===== src/rtl/uart_frame_rx.sv =====
// ----------------------------------------------------------------------------
// uart_frame_rx
//
// Frame decoder sitting behind uart_rx. Hunts for SYNC_BYTE, then takes a
// length byte L (1..MAX_LEN), L payload bytes and a checksum byte C such that
// (L + sum(payload) + C) mod 256 == 0. Clean frames are replayed from an
// internal buffer as a vld/rdy byte stream with a last marker. Bad length,
// bad checksum or an inter-byte gap of TIMEOUT_CYC cycles drops the frame and
// raises a one-cycle error pulse with a cause code.
//
// Ports:
//   clk_i, rst_i               clock, synchronous active-high reset
//   uart_rx_data_vld_i/_i/_rdy_o  byte stream in (rdy is registered)
//   frame_data_o/_vld_o/_last_o/_rdy_i  payload stream out
//   frame_err_o                one-cycle error pulse
//   frame_err_code_o           1=LEN, 2=CSUM, 3=TIMEOUT; holds last cause
//
// Optional build macro UART_FRAME_RX_STAT_EN adds saturating counters
//   frame_ok_cnt_o[15:0]  (frames fully delivered)
//   frame_err_cnt_o[15:0] (error pulses)
// ----------------------------------------------------------------------------
module uart_frame_rx #(
  parameter int         MAX_LEN     = 16,
  parameter logic [7:0] SYNC_BYTE   = 8'hA5,
  parameter int         TIMEOUT_CYC = 100000
) (
  input  logic       clk_i,
  input  logic       rst_i,
  input  logic       uart_rx_data_vld_i,
  input  logic [7:0] uart_rx_data_i,
  output logic       uart_rx_data_rdy_o,
  output logic [7:0] frame_data_o,
  output logic       frame_data_vld_o,
  output logic       frame_data_last_o,
  input  logic       frame_data_rdy_i,
  output logic       frame_err_o,
  output logic [1:0] frame_err_code_o
`ifdef UART_FRAME_RX_STAT_EN
  ,
  output logic [15:0] frame_ok_cnt_o,
  output logic [15:0] frame_err_cnt_o
`endif
);

  localparam int             AW        = (MAX_LEN > 1) ? $clog2(MAX_LEN) : 1;
  localparam int             TW        = $clog2(TIMEOUT_CYC + 1);
  localparam logic [7:0]     MAX_LEN_B = 8'(MAX_LEN);
  localparam logic [TW-1:0]  TMO_LAST  = TW'(TIMEOUT_CYC - 1);

  typedef enum logic [2:0] {S_IDLE, S_LEN, S_PAYLOAD, S_CSUM, S_OUT} state_t;

  state_t        state_reg, state_next;
  logic          rdy_reg, rdy_next;
  logic [7:0]    len_reg, len_next;
  logic [7:0]    idx_reg, idx_next;
  logic [7:0]    csum_reg, csum_next;
  logic [TW-1:0] tmo_reg, tmo_next;
  logic          vld_reg, vld_next;
  logic          last_reg, last_next;
  logic          err_reg, err_next;
  logic [1:0]    code_reg, code_next;
  logic [7:0]    data_reg;

  logic          mem_we, mem_rd_en;
  logic [AW-1:0] mem_waddr, mem_raddr;
  logic [7:0]    buf_mem [MAX_LEN];

  logic          accept, xfer, in_frame;
  logic [7:0]    csum_sum;

  assign accept   = uart_rx_data_vld_i & rdy_reg;
  assign xfer     = vld_reg & frame_data_rdy_i;
  assign csum_sum = csum_reg + uart_rx_data_i;
  assign in_frame = (state_reg == S_LEN) || (state_reg == S_PAYLOAD) || (state_reg == S_CSUM);

  always_comb begin
    state_next = state_reg;
    len_next   = len_reg;
    idx_next   = idx_reg;
    csum_next  = csum_reg;
    tmo_next   = tmo_reg;
    vld_next   = vld_reg;
    last_next  = last_reg;
    err_next   = 1'b0;
    code_next  = code_reg;
    mem_we     = 1'b0;
    mem_rd_en  = 1'b0;
    mem_waddr  = idx_reg[AW-1:0];
    mem_raddr  = idx_reg[AW-1:0];

    case (state_reg)
      S_IDLE: begin
        tmo_next = '0;
        if (accept && uart_rx_data_i == SYNC_BYTE) state_next = S_LEN;
      end
      S_LEN: begin
        if (accept) begin
          tmo_next = '0;
          if (uart_rx_data_i == 8'd0 || uart_rx_data_i > MAX_LEN_B) begin
            err_next   = 1'b1;
            code_next  = 2'd1;
            state_next = S_IDLE;
          end else begin
            len_next   = uart_rx_data_i;
            csum_next  = uart_rx_data_i;
            idx_next   = 8'd0;
            state_next = S_PAYLOAD;
          end
        end
      end
      S_PAYLOAD: begin
        if (accept) begin
          tmo_next  = '0;
          mem_we    = 1'b1;
          csum_next = csum_sum;
          idx_next  = idx_reg + 8'd1;
          if (idx_reg == len_reg - 8'd1) state_next = S_CSUM;
        end
      end
      S_CSUM: begin
        if (accept) begin
          tmo_next = '0;
          if (csum_sum == 8'd0) begin
            // Prefetch buf[0] on this edge so the first byte is valid at once.
            mem_rd_en  = 1'b1;
            mem_raddr  = '0;
            idx_next   = 8'd0;
            vld_next   = 1'b1;
            last_next  = (len_reg == 8'd1);
            state_next = S_OUT;
          end else begin
            err_next   = 1'b1;
            code_next  = 2'd2;
            state_next = S_IDLE;
          end
        end
      end
      S_OUT: begin
        tmo_next = '0;
        if (xfer) begin
          if (last_reg) begin
            vld_next   = 1'b0;
            last_next  = 1'b0;
            state_next = S_IDLE;
          end else begin
            mem_rd_en = 1'b1;
            mem_raddr = AW'(idx_reg + 8'd1);
            idx_next  = idx_reg + 8'd1;
            last_next = ((idx_reg + 8'd1) == (len_reg - 8'd1));
          end
        end
      end
      default: state_next = S_IDLE;
    endcase

    // Inter-byte watchdog: counts idle cycles since the last accepted byte.
    if (in_frame && !accept) begin
      if (tmo_reg == TMO_LAST) begin
        tmo_next   = '0;
        err_next   = 1'b1;
        code_next  = 2'd3;
        state_next = S_IDLE;
      end else begin
        tmo_next = tmo_reg + TW'(1);
      end
    end

    // Upstream is held off while the buffer is being replayed.
    rdy_next = (state_next != S_OUT);
  end

  always_ff @(posedge clk_i) begin
    if (rst_i) begin
      state_reg <= S_IDLE;
      rdy_reg   <= 1'b0;
      len_reg   <= 8'd0;
      idx_reg   <= 8'd0;
      csum_reg  <= 8'd0;
      tmo_reg   <= '0;
      vld_reg   <= 1'b0;
      last_reg  <= 1'b0;
      err_reg   <= 1'b0;
      code_reg  <= 2'd0;
    end else begin
      state_reg <= state_next;
      rdy_reg   <= rdy_next;
      len_reg   <= len_next;
      idx_reg   <= idx_next;
      csum_reg  <= csum_next;
      tmo_reg   <= tmo_next;
      vld_reg   <= vld_next;
      last_reg  <= last_next;
      err_reg   <= err_next;
      code_reg  <= code_next;
    end
  end

  // Payload buffer: write port plus a registered read port whose output
  // register doubles as frame_data_o.
  always_ff @(posedge clk_i) begin
    if (mem_we) buf_mem[mem_waddr] <= uart_rx_data_i;
  end

  always_ff @(posedge clk_i) begin
    if (rst_i)          data_reg <= 8'd0;
    else if (mem_rd_en) data_reg <= buf_mem[mem_raddr];
  end

  assign uart_rx_data_rdy_o = rdy_reg;
  assign frame_data_o       = data_reg;
  assign frame_data_vld_o   = vld_reg;
  assign frame_data_last_o  = last_reg;
  assign frame_err_o        = err_reg;
  assign frame_err_code_o   = code_reg;

`ifdef UART_FRAME_RX_STAT_EN
  logic [15:0] ok_cnt_reg, err_cnt_reg;

  always_ff @(posedge clk_i) begin
    if (rst_i) begin
      ok_cnt_reg  <= 16'd0;
      err_cnt_reg <= 16'd0;
    end else begin
      if (xfer && last_reg && ok_cnt_reg != 16'hFFFF) ok_cnt_reg <= ok_cnt_reg + 16'd1;
      if (err_reg && err_cnt_reg != 16'hFFFF) err_cnt_reg <= err_cnt_reg + 16'd1;
    end
  end

  assign frame_ok_cnt_o  = ok_cnt_reg;
  assign frame_err_cnt_o = err_cnt_reg;
`endif

endmodule

===== config.mk =====
export PLATFORM = asap7
export DESIGN_NAME = uart_frame_rx
export DESIGN_NICKNAME = d
export VERILOG_FILES = /design/src/rtl/uart_frame_rx.sv
export SDC_FILE = /design/constraint.sdc
export NUM_CORES = 1
export LEC_CHECK = 0
export BUFFER_PORTS_ARGS = -buffer_cell BUFx2_ASAP7_75t_R
export CORE_MARGIN = 2
export CORE_UTILIZATION = 65
export CORNER = TC
export CTS_CLUSTER_DIAMETER = 15
export DETAILED_ROUTE_END_ITERATION = 6
export HOLD_SLACK_MARGIN = 15.0
export PLACE_DENSITY = 0.85
export SYNTH_ARGS = -nofsm -noshare
export SYNTH_HDL_FRONTEND = slang
export SYNTH_SLANG_ARGS = --single-unit

===== constraint.sdc =====
# times in ps, capacitances in fF
create_clock -name clk_i -period 895 [get_ports clk_i]
set_input_delay 268.5 -clock clk_i [delete_from_list [all_inputs] [get_ports clk_i]]
set_output_delay 268.5 -clock clk_i [all_outputs]
set_load 2 [all_outputs]

**After elaboration in Yosys (flattened, before gate mapping)**

Memory sizes are Yosys's and may differ from the RTL's. A register that Yosys moved wholly into a read port is not among the register bits.
Index checks and enable logic that the tools add are counted.

- Bits in registers: 50
- Bits in writable memories: 128
- Input bits: 12
- Output and inout bits: 14
- Logic and storage cells: 125
- Memories kept: 1

Memories:

| memory | words | bits a word | read ports | clocked after memory_dff | write ports | line | text |
|---|---|---|---|---|---|---|---|
| buf_mem | 16 | 8 | 1 | 1 | 1 | 66 | `logic [7:0] buf_mem [MAX_LEN];` |

- Add/sub/neg operators: 4
- $lt $le $gt $ge: 1
- Equal/unequal tests: 19
- Muxes and demuxes: 66
- Bitwise gates (word level): 3
- Reduce and logical (&&, ||, !) cells: 21

Operator list:

| cell | count |
|---|---|
| 8-bit two-way mux | 10 |
| 17-bit two-way mux | 3 |
| 17-bit one-hot mux with 2 select lines | 1 |
| 8-bit one-hot mux with 4 select lines | 1 |
| 3-bit two-way mux | 10 |
| 1-bit two-way mux | 22 |
| 17-bit by 1-bit adder with 17-bit output, second input constant | 1 |
| 17-bit equality test, second input constant | 1 |
| 8-bit equality test | 2 |
| 8-bit zero test | 2 |
| 4-bit two-way mux | 4 |
| 8-bit one-hot mux with 2 select lines | 1 |
| 3-bit one-hot mux with 5 select lines | 1 |
| 2-bit two-way mux | 7 |
| 2-bit inequality test, second input constant | 7 |
| 8-bit by 1-bit adder with 8-bit output, second input constant | 1 |
| 8-bit adder | 1 |
| 8-bit by 1-bit equality test with 1-bit output, second input constant | 1 |
| 8-bit equality test, second input constant | 1 |
| 8-bit by 5-bit > comparator with 1-bit output, second input constant | 1 |
| 1-bit one-hot mux with 2 select lines | 4 |
| 4-bit one-hot mux with 2 select lines | 1 |
| 4-bit AND reduction | 2 |
| 8-bit AND reduction | 1 |
| other kinds (22) | 28 |

**Depth between registers and ports, before layout**

Gate-level depths: netlist of run 1.

- Depth after elaboration: 8
- Mapped depth: 16
- Depth with buffers taken out: 14

**Least setup slack after synthesis of run 1**

Ideal clock, no wire load.

- Kind: in2reg
- Start: input port uart_rx_data_i[0]
- End: register data_reg[1], in the netlist frame_data_o[1] (read register of buf_mem)
- Library setup time: 20.1 ps
- Data arrival time: 691.6 ps
- Data required time: 874.9 ps
- Setup slack: 183.3 ps
- Stages: 16
- Path buffers: 2
- Path through: INVx1 > NOR2x1 > FAx1 > INVx1 > MAJx2 > AO221x1 > AND2x2 > XNOR2x2 > AND4x1 > BUFx6f > OR3x2 > AO21x1 > BUFx3 > AOI211x1 > OR4x1 > AND3x2

- Word-level cells in the longest chain between the ends: 5
- Elaborated cells between the ends (all ways): 8
- Those cells by class: add/sub: 1; mux: 6; reduce/logical: 1

Ends and longest elaborated chain:

| element | line | text |
|---|---|---|
| start: declaration | 30 | `input logic [7:0] uart_rx_data_i,` |
| 8-bit adder * | 73 | `assign csum_sum = csum_reg + uart_rx_data_i;` |
| 8-bit zero test * | 123 | `if (csum_sum == 8'd0) begin` |
| 4-bit two-way mux or 1-bit two-way mux (tied branches) | 123 |  |
| 4-bit two-way mux or 1-bit two-way mux (tied branches) | 121 | `if (accept) begin` |
| 4-bit one-hot mux with 2 select lines or 1-bit one-hot mux with 2 select lines (tied branches) | 91 | `case (state_reg)` |
| end: declaration | 62 | `logic [7:0] data_reg;` |

Every way passes the cells marked *; elsewhere a longest branch is shown, timed or not.
A chain may end at the register's enable or synchronous reset.

**Worst setup path in the final report of run 1**

- Start: input port uart_rx_data_i[1]
- End: register data_reg[7], in the netlist frame_data_o[7] (read register of buf_mem)

The elaborated chain is that of the path after synthesis.

==> results of run 1 <==
metrics by stage:
step / cells / hold slack [ps] / worst slack [ps]
after floorplan: 1151 / 58.3 / 183
after global placement: 1205 / 62.7 / 85.1
after detailed placement: 1205 / 62.4 / 78.7
after CTS: 1237 / 62.8 / 161
after global routing: 1237 / 63.0 / 145
final: 1237 / 61.8 / 156
worst min-delay path by stage:
stage / start / end / slack [ps] / cells past startpoint
6_report: len_reg[7]$_SDFFE_PP0P_ / len_reg[7]$_SDFFE_PP0P_ / 62 / 1
3_3_place_gp: len_reg[7]$_SDFFE_PP0P_ / len_reg[7]$_SDFFE_PP0P_ / 63 / 1
5_1_grt: len_reg[7]$_SDFFE_PP0P_ / len_reg[7]$_SDFFE_PP0P_ / 63 / 1
4_1_cts: len_reg[7]$_SDFFE_PP0P_ / len_reg[7]$_SDFFE_PP0P_ / 63 / 1
2_1_floorplan: len_reg[7]$_SDFFE_PP0P_ / len_reg[7]$_SDFFE_PP0P_ / 58 / 1
3_5_place_dp: len_reg[7]$_SDFFE_PP0P_ / len_reg[7]$_SDFFE_PP0P_ / 62 / 1
cells by family (layout without fill, tap and decap cells):
kind of cell	count (synthesis)	after routing	share of synthesized area [%]
flops	186	186	37.1
xor+xnor	36	36	3.95
compound gates	322	322	24.5
fa+ha+maj	4	4	0.409
buf+inv	162	140	6.83
simple gates	441	441	27.2
per-layer routing:
| metal | track usage [%] | share of wire [%] | up-vias |
|---|---|---|---|
| M1 | - | - | 3856 |
| M5 | 1.68 | 1.7 | 0 |
| M4 | 2.36 | 10 | 43 |
| M3 | 19.8 | 51 | 564 |
| M6 | 0 | 0 | 0 |
| M2 | 21.0 | 37 | 5432 |
| M7 | 0 | 0 | - |
Yosys cell counts, types with 2 or more instances:
library cell	count	share of area [%]
OR2x2	13	0.78
OR5x1	3	0.24
AO22x1	4	0.36
BUFx2	72	3.6
OR4x1	24	1.7
BUFx3	10	0.60
MAJx2	3	0.27
AOI22x1	3	0.30
AND5x1	4	0.32
XOR2x2	10	1.1
OA21x2	85	5.9
AOI211x1	29	3.5
OR3x2	2	0.14
AO21x1	119	7.1
AND4x1	15	1.0
OA22x2	3	0.30
AND2x2	58	3.5
OR3x1	38	2.3
XNOR2x2	26	2.9
AND3x1	24	1.4
INVx1	76	2.3
OAI21x1	8	0.64
AOI21x1	18	1.4
DFFHQNx1	186	37
OA211x2	26	2.1
OAI22x1	4	0.40
AO33x2	13	1.3
NOR2x1	112	6.7
AO221x1	5	0.50
NAND2x1	137	8.2
AND3x2	8	0.56
BUFx6f	3	0.30
power groups by stage:
stage / combinational, mW / sequential (mW) / clock, mW
2_1_floorplan: 0.0111 / 0.254 / 0
3_3_place_gp: 0.0127 / 0.254 / 0
3_5_place_dp: 0.0127 / 0.254 / 0
4_1_cts: 0.0128 / 0.245 / 0.255
5_1_grt: 0.0134 / 0.245 / 0.262
6_report: 0.0129 / 0.245 / 0.255
final cells by class:
type,instances,area share [%]
multi-input combinational,803,53.7
timing repair buffer,31,1.69
inverter,77,2.24
sequential,186,35.6
clock buffer,27,4.21
clock inverter,5,0.507
tap,108,2.07
worst register-to-register path, delay by kind of cell, from the launching register on:
family | cells | stage delay (ps)
AOI/OAI and AO/OA | 3 | 139
xor gates and xnor gates | 1 | 33
buffers and inverters | 1 | 32
DFF | 1 | 76
and+or+nand+nor | 6 | 227
adders and majority gates | 2 | 84
==> results_dict.tcl, run 1 <==
set metrics [dict create \
    largest_reg_flops 128 \
    rsz0062_at_grt "no" \
    grt_use_total_pct 9.29 \
    pin_count 26 \
    final_cell_mix "186 x DFFHQNx1, 137 x NAND2x1, 119 x AO21x1, 112 x NOR2x1, 85 x OA21x2" \
    path_depth 13 \
    power.internal_uw 405 \
    grt_first_pass_wirelength_um 4460 \
    cts_resized 0 \
    p_per_area_nw_per_um2 3360 \
    startpoint_type "input port" \
    hold_buffers 0 \
    setup_viol 0 \
    cp_max_fo 21 \
    cts.sinks 186 \
    cts-root-buf "BUFx4" \
    synth.cell_area_um2 146 \
    path_class "in2reg" \
    ys_seq_area_share_pct 37.1 \
    layout-drive-gt1-share_pct 28.0 \
    reg2reg_from "csum_reg[0]$_SDFFE_PP0P_" \
    path_clk_slew_ps 19 \
    combPwrFrac_pct 2.5 \
    fp.coreArea_um2 217 \
    total_power_uw 513 \
    nNetsFinal 1129 \
    critPathLaunch "uart_rx_data_i[1]" \
    maxSlewViolCount 0 \
    die-area_um2 361 \
    clock_skew_ps 9.73 \
    start_util_pct 67.2 \
    place_hpwl_um 1910 \
    postRouteAntennaNets 0 \
    wirelength_um 2830 \
    cp-end-kind "register" \
    seqPwrFrac_pct 47.8 \
    ys.flop_type "DFFHQNx1" \
    r2r_cells 13 \
    std_cell_rows 54 \
    r2r-end "frame_data_o[7]$_SDFFE_PP0P_" \
    htreeDepth 4 \
    wl_m3_um 1440 \
    ir_drop_mv 1.88 \
    drv_cap 0 \
    critPathTopFamily "simple AND/OR/NAND/NOR gates" \
    max_freq_mhz 1350 \
    yosysWarnings 1 \
    arrival_ps 817 \
    wl_per_cell_um 2.29 \
    status "finished, final reports clean" \
    multi_input_area_um2 81.8 \
    postSynthCellCount 1151 \
    syn_avg_cell_area_um2 0.127 \
    gr-total-overflow 0 \
    final-seq-area_um2 54.2 \
    fillers 1069 \
    ys_ff_latch 186 \
    finalHoldViolCount 0 \
    p_leak_nw 153 \
    dr_wl_m4_um 288 \
    critPathRequiredTime_ps 974 \
    p_switching_uw 107 \
    cts_buffer_depth 2 \
    slowest_stage "AO21x1" \
    cts_buffers 17 \
    switching_share_pct 20.9 \
    syn-num-nets 1164 \
    period_minus_slack_ps 739 \
    die_h_um 19.0 \
    m2Wirelength_um 1050 \
    ys_types 42 \
    finish.utilization_pct 70.1 \
    grt_max_degree 61 \
    clkPwrFrac_pct 49.7 \
    synth-async-reset-ratio_pct 0 \
    postCtsSetupRepairBufs 0 \
    tns_ps 0 \
    clock_latency_ps 90 \
    grt_pass1_vias 8920 \
    via_count 9895 \
    endpoint "frame_data_o[7]$_SDFFE_PP0P_" \
    gp_congestion 0.549 \
    firstDrtPassIters 4 \
    diodes 0 \
    cts_tree "done" \
    final_common_cell "DFFHQNx1" \
    drc 0 \
    final_area_um2 152 \
    routed_via_density 8.00 \
    drtIter0Drc 241 \
    path_buf_inv 2 \
    slowest_delay_ps 76 \
    slew_headroom_pct 28.6 \
    cp_cell_sequence "BUFx2 -> FAx1 -> INVx1 -> MAJx2 -> AO221x1 -> AND2x2 -> XNOR2x2 -> AND4x1 -> OR3x2 -> AO21x1 -> AOI211x1 -> OR5x1 -> AND3x2" \
    numPortBuffers 25 \
    syn_to_final_growth_pct 4.35 \
    min_path_type "reg2reg" \
    placed_area_um2 145 \
    r2r_setup_slack_ps 299 \
    tightest_slew_ps 228 \
    fin_crit_sh_pct 82.5 \
    fp.dieW_um 19.0 \
]
(Power assumes the default switching activity.)
==> inputs of run 2 (changes only) <==
--- a/config.mk
+++ b/config.mk
@@ -7,12 +7,12 @@
 export LEC_CHECK = 0
 export BUFFER_PORTS_ARGS = -buffer_cell BUFx2_ASAP7_75t_R
 export CORE_MARGIN = 2
-export CORE_UTILIZATION = 65
+export CORE_UTILIZATION = 63
 export CORNER = TC
 export CTS_CLUSTER_DIAMETER = 15
 export DETAILED_ROUTE_END_ITERATION = 6
 export HOLD_SLACK_MARGIN = 15.0
-export PLACE_DENSITY = 0.85
+export PLACE_DENSITY = 0.82
 export SYNTH_ARGS = -nofsm -noshare
 export SYNTH_HDL_FRONTEND = slang
 export SYNTH_SLANG_ARGS = --single-unit
==> constraint.sdc (replaced) <==
# times in ps, capacitances in fF
create_clock -name clk_i -period 700 [get_ports clk_i]
set_input_delay 210 -clock clk_i [delete_from_list [all_inputs] [get_ports clk_i]]
set_output_delay 210 -clock clk_i [all_outputs]
set_load 2 [all_outputs]
==> results_dict.tcl, run 2 (synthesis results as in run 1) <==
set metrics [dict create \
    max_freq_mhz 1620 \
    cp-end-kind "register" \
    p_per_area_nw_per_um2 3820 \
    tns_ps 0 \
    min_path_type "reg2reg" \
    wl_per_cell_um 2.23 \
    via_count 9804 \
    grt_max_degree 32 \
    critPathRequiredTime_ps 777 \
    largest_reg_flops 128 \
    arrival_ps 694 \
    nNetsFinal 1142 \
    cts-root-buf "BUFx4" \
    final_area_um2 153 \
    cts_tree "done" \
    placed_area_um2 146 \
    rsz0062_at_grt "no" \
    place_hpwl_um 1930 \
    cts.sinks 186 \
    cts_buffer_depth 2 \
    fp.dieW_um 19.2 \
    routed_via_density 7.83 \
    wirelength_um 2790 \
    diodes 0 \
    startpoint_type "input port" \
    p_leak_nw 152 \
    status "finished, final reports clean" \
    period_minus_slack_ps 618 \
    path_class "in2reg" \
    finalHoldViolCount 0 \
    pin_count 26 \
    drtIter0Drc 248 \
    cts_buffers 17 \
    hold_buffers 0 \
    path_clk_slew_ps 20 \
    grt_pass1_vias 8844 \
    postRouteAntennaNets 0 \
    tightest_slew_ps 229 \
    htreeDepth 4 \
    dpl_worst_slack_ps 0.104 \
    syn_to_final_growth_pct 4.79 \
    std_cell_rows 55 \
    fillers 1142 \
    fin_crit_sh_pct 88.2 \
    drv_cap 0 \
    grt_use_total_pct 9.14 \
    postCtsSetupRepairBufs 0 \
    final_cell_mix "186 x DFFHQNx1, 137 x NAND2x1, 119 x AO21x1, 112 x NOR2x1, 85 x OA21x2" \
    numPortBuffers 25 \
    gp_congestion 0.549 \
    slew_headroom_pct 28.5 \
    gr-total-overflow 0 \
    clock_latency_ps 88 \
    clock_skew_ps 7.63 \
    fp.coreArea_um2 225 \
    start_util_pct 65.0 \
    die-area_um2 370 \
    drc 0 \
    grt_first_pass_wirelength_um 4440 \
    maxSlewViolCount 0 \
    final_common_cell "DFFHQNx1" \
    die_h_um 19.2 \
    cts_resized 0 \
    ir_drop_mv 1.84 \
    firstDrtPassIters 4 \
    cp_max_fo 10 \
    layout-drive-gt1-share_pct 28.8 \
    setup_viol 0 \
    fin_ws_ps 82.4 \
]
-- run 2: cell count changes in the layout (fill, tap and decap cells not counted) --
cell          previous run  this run
BUFx6f                   0         5
CKINVDCx6p67             1         3
INVx3                    0         1
BUFx3                    4        14
INVx8                    0         1
BUFx2                   28        25
BUFx4f                   0         2
CKINVDCx5p33             0         4
BUFx10                  19        16
BUFx24                   6         0
-- run 2: power breakdown --
group / internal (mW) / switching (mW)
Clock: 0.119 / 0.135
Sequential: 0.313 / 0.0000315
Combinational: 0.00511 / 0.0118
Total: 0.437 / 0.147
-- run 2: layer usage --
layer  GRT usage (%)  up-vias  wire, um
M1                 -     3882         -
M2              21.2     5350      1060
M3              19.5      538      1440
M4              1.98       34       247
M5              1.38        0        41
M6                 0        0         0
M7                 0        -         0
-- run 2: layout make-up --
class	count	area, um2	share of cell area (%)
Clock buffer	19	3.60	2.35
Clock inverter	13	2.97	1.94
Inverter	77	3.41	2.23
Multi-Input combinational cell	803	81.8	53.5
Sequential cell	186	54.2	35.4
Tap cell	110	3.21	2.10
Timing Repair Buffer	44	3.78	2.47
-- run 2: path summary, 6_finish.rpt --
path,from,endpoint,slack [ps],cells past startpoint
setup reg to reg,csum_reg[0]$_SDFFE_PP0P_,frame_data_o[0]$_SDFFE_PP0P_,151,14
hold reg to reg,len_reg[7]$_SDFFE_PP0P_,len_reg[7]$_SDFFE_PP0P_,65,1
hold / removal,len_reg[7]$_SDFFE_PP0P_,len_reg[7]$_SDFFE_PP0P_,65,1
setup / recovery,uart_rx_data_i[0],frame_data_o[0]$_SDFFE_PP0P_,82,16
-- run 2: metrics by stage --
stage               total power [mW]  hold slack (ps)  instances  utilization, %
floorplan                      0.339             58.3       1151               -
global placement               0.342             64.3       1220            65.2
detailed placement             0.342             65.0       1220            65.2
CTS                            0.586             65.4       1252            68.1
global route                   0.595             67.2       1252            68.1
finish                         0.584             64.9       1252            68.1
-- run 2: critical path, cell delays in order --
cell	delay (ps)
BUFx2	17
INVx1	12
NOR2x1	15
FAx1	45
INVx1	26
MAJx2	39
AO221x1	31
AND2x2	23
XNOR2x2	33
AND4x1	52
OR2x2	39
BUFx3	34
NAND2x1	12
AO33x2	42
OR4x1	39
AND3x2	20
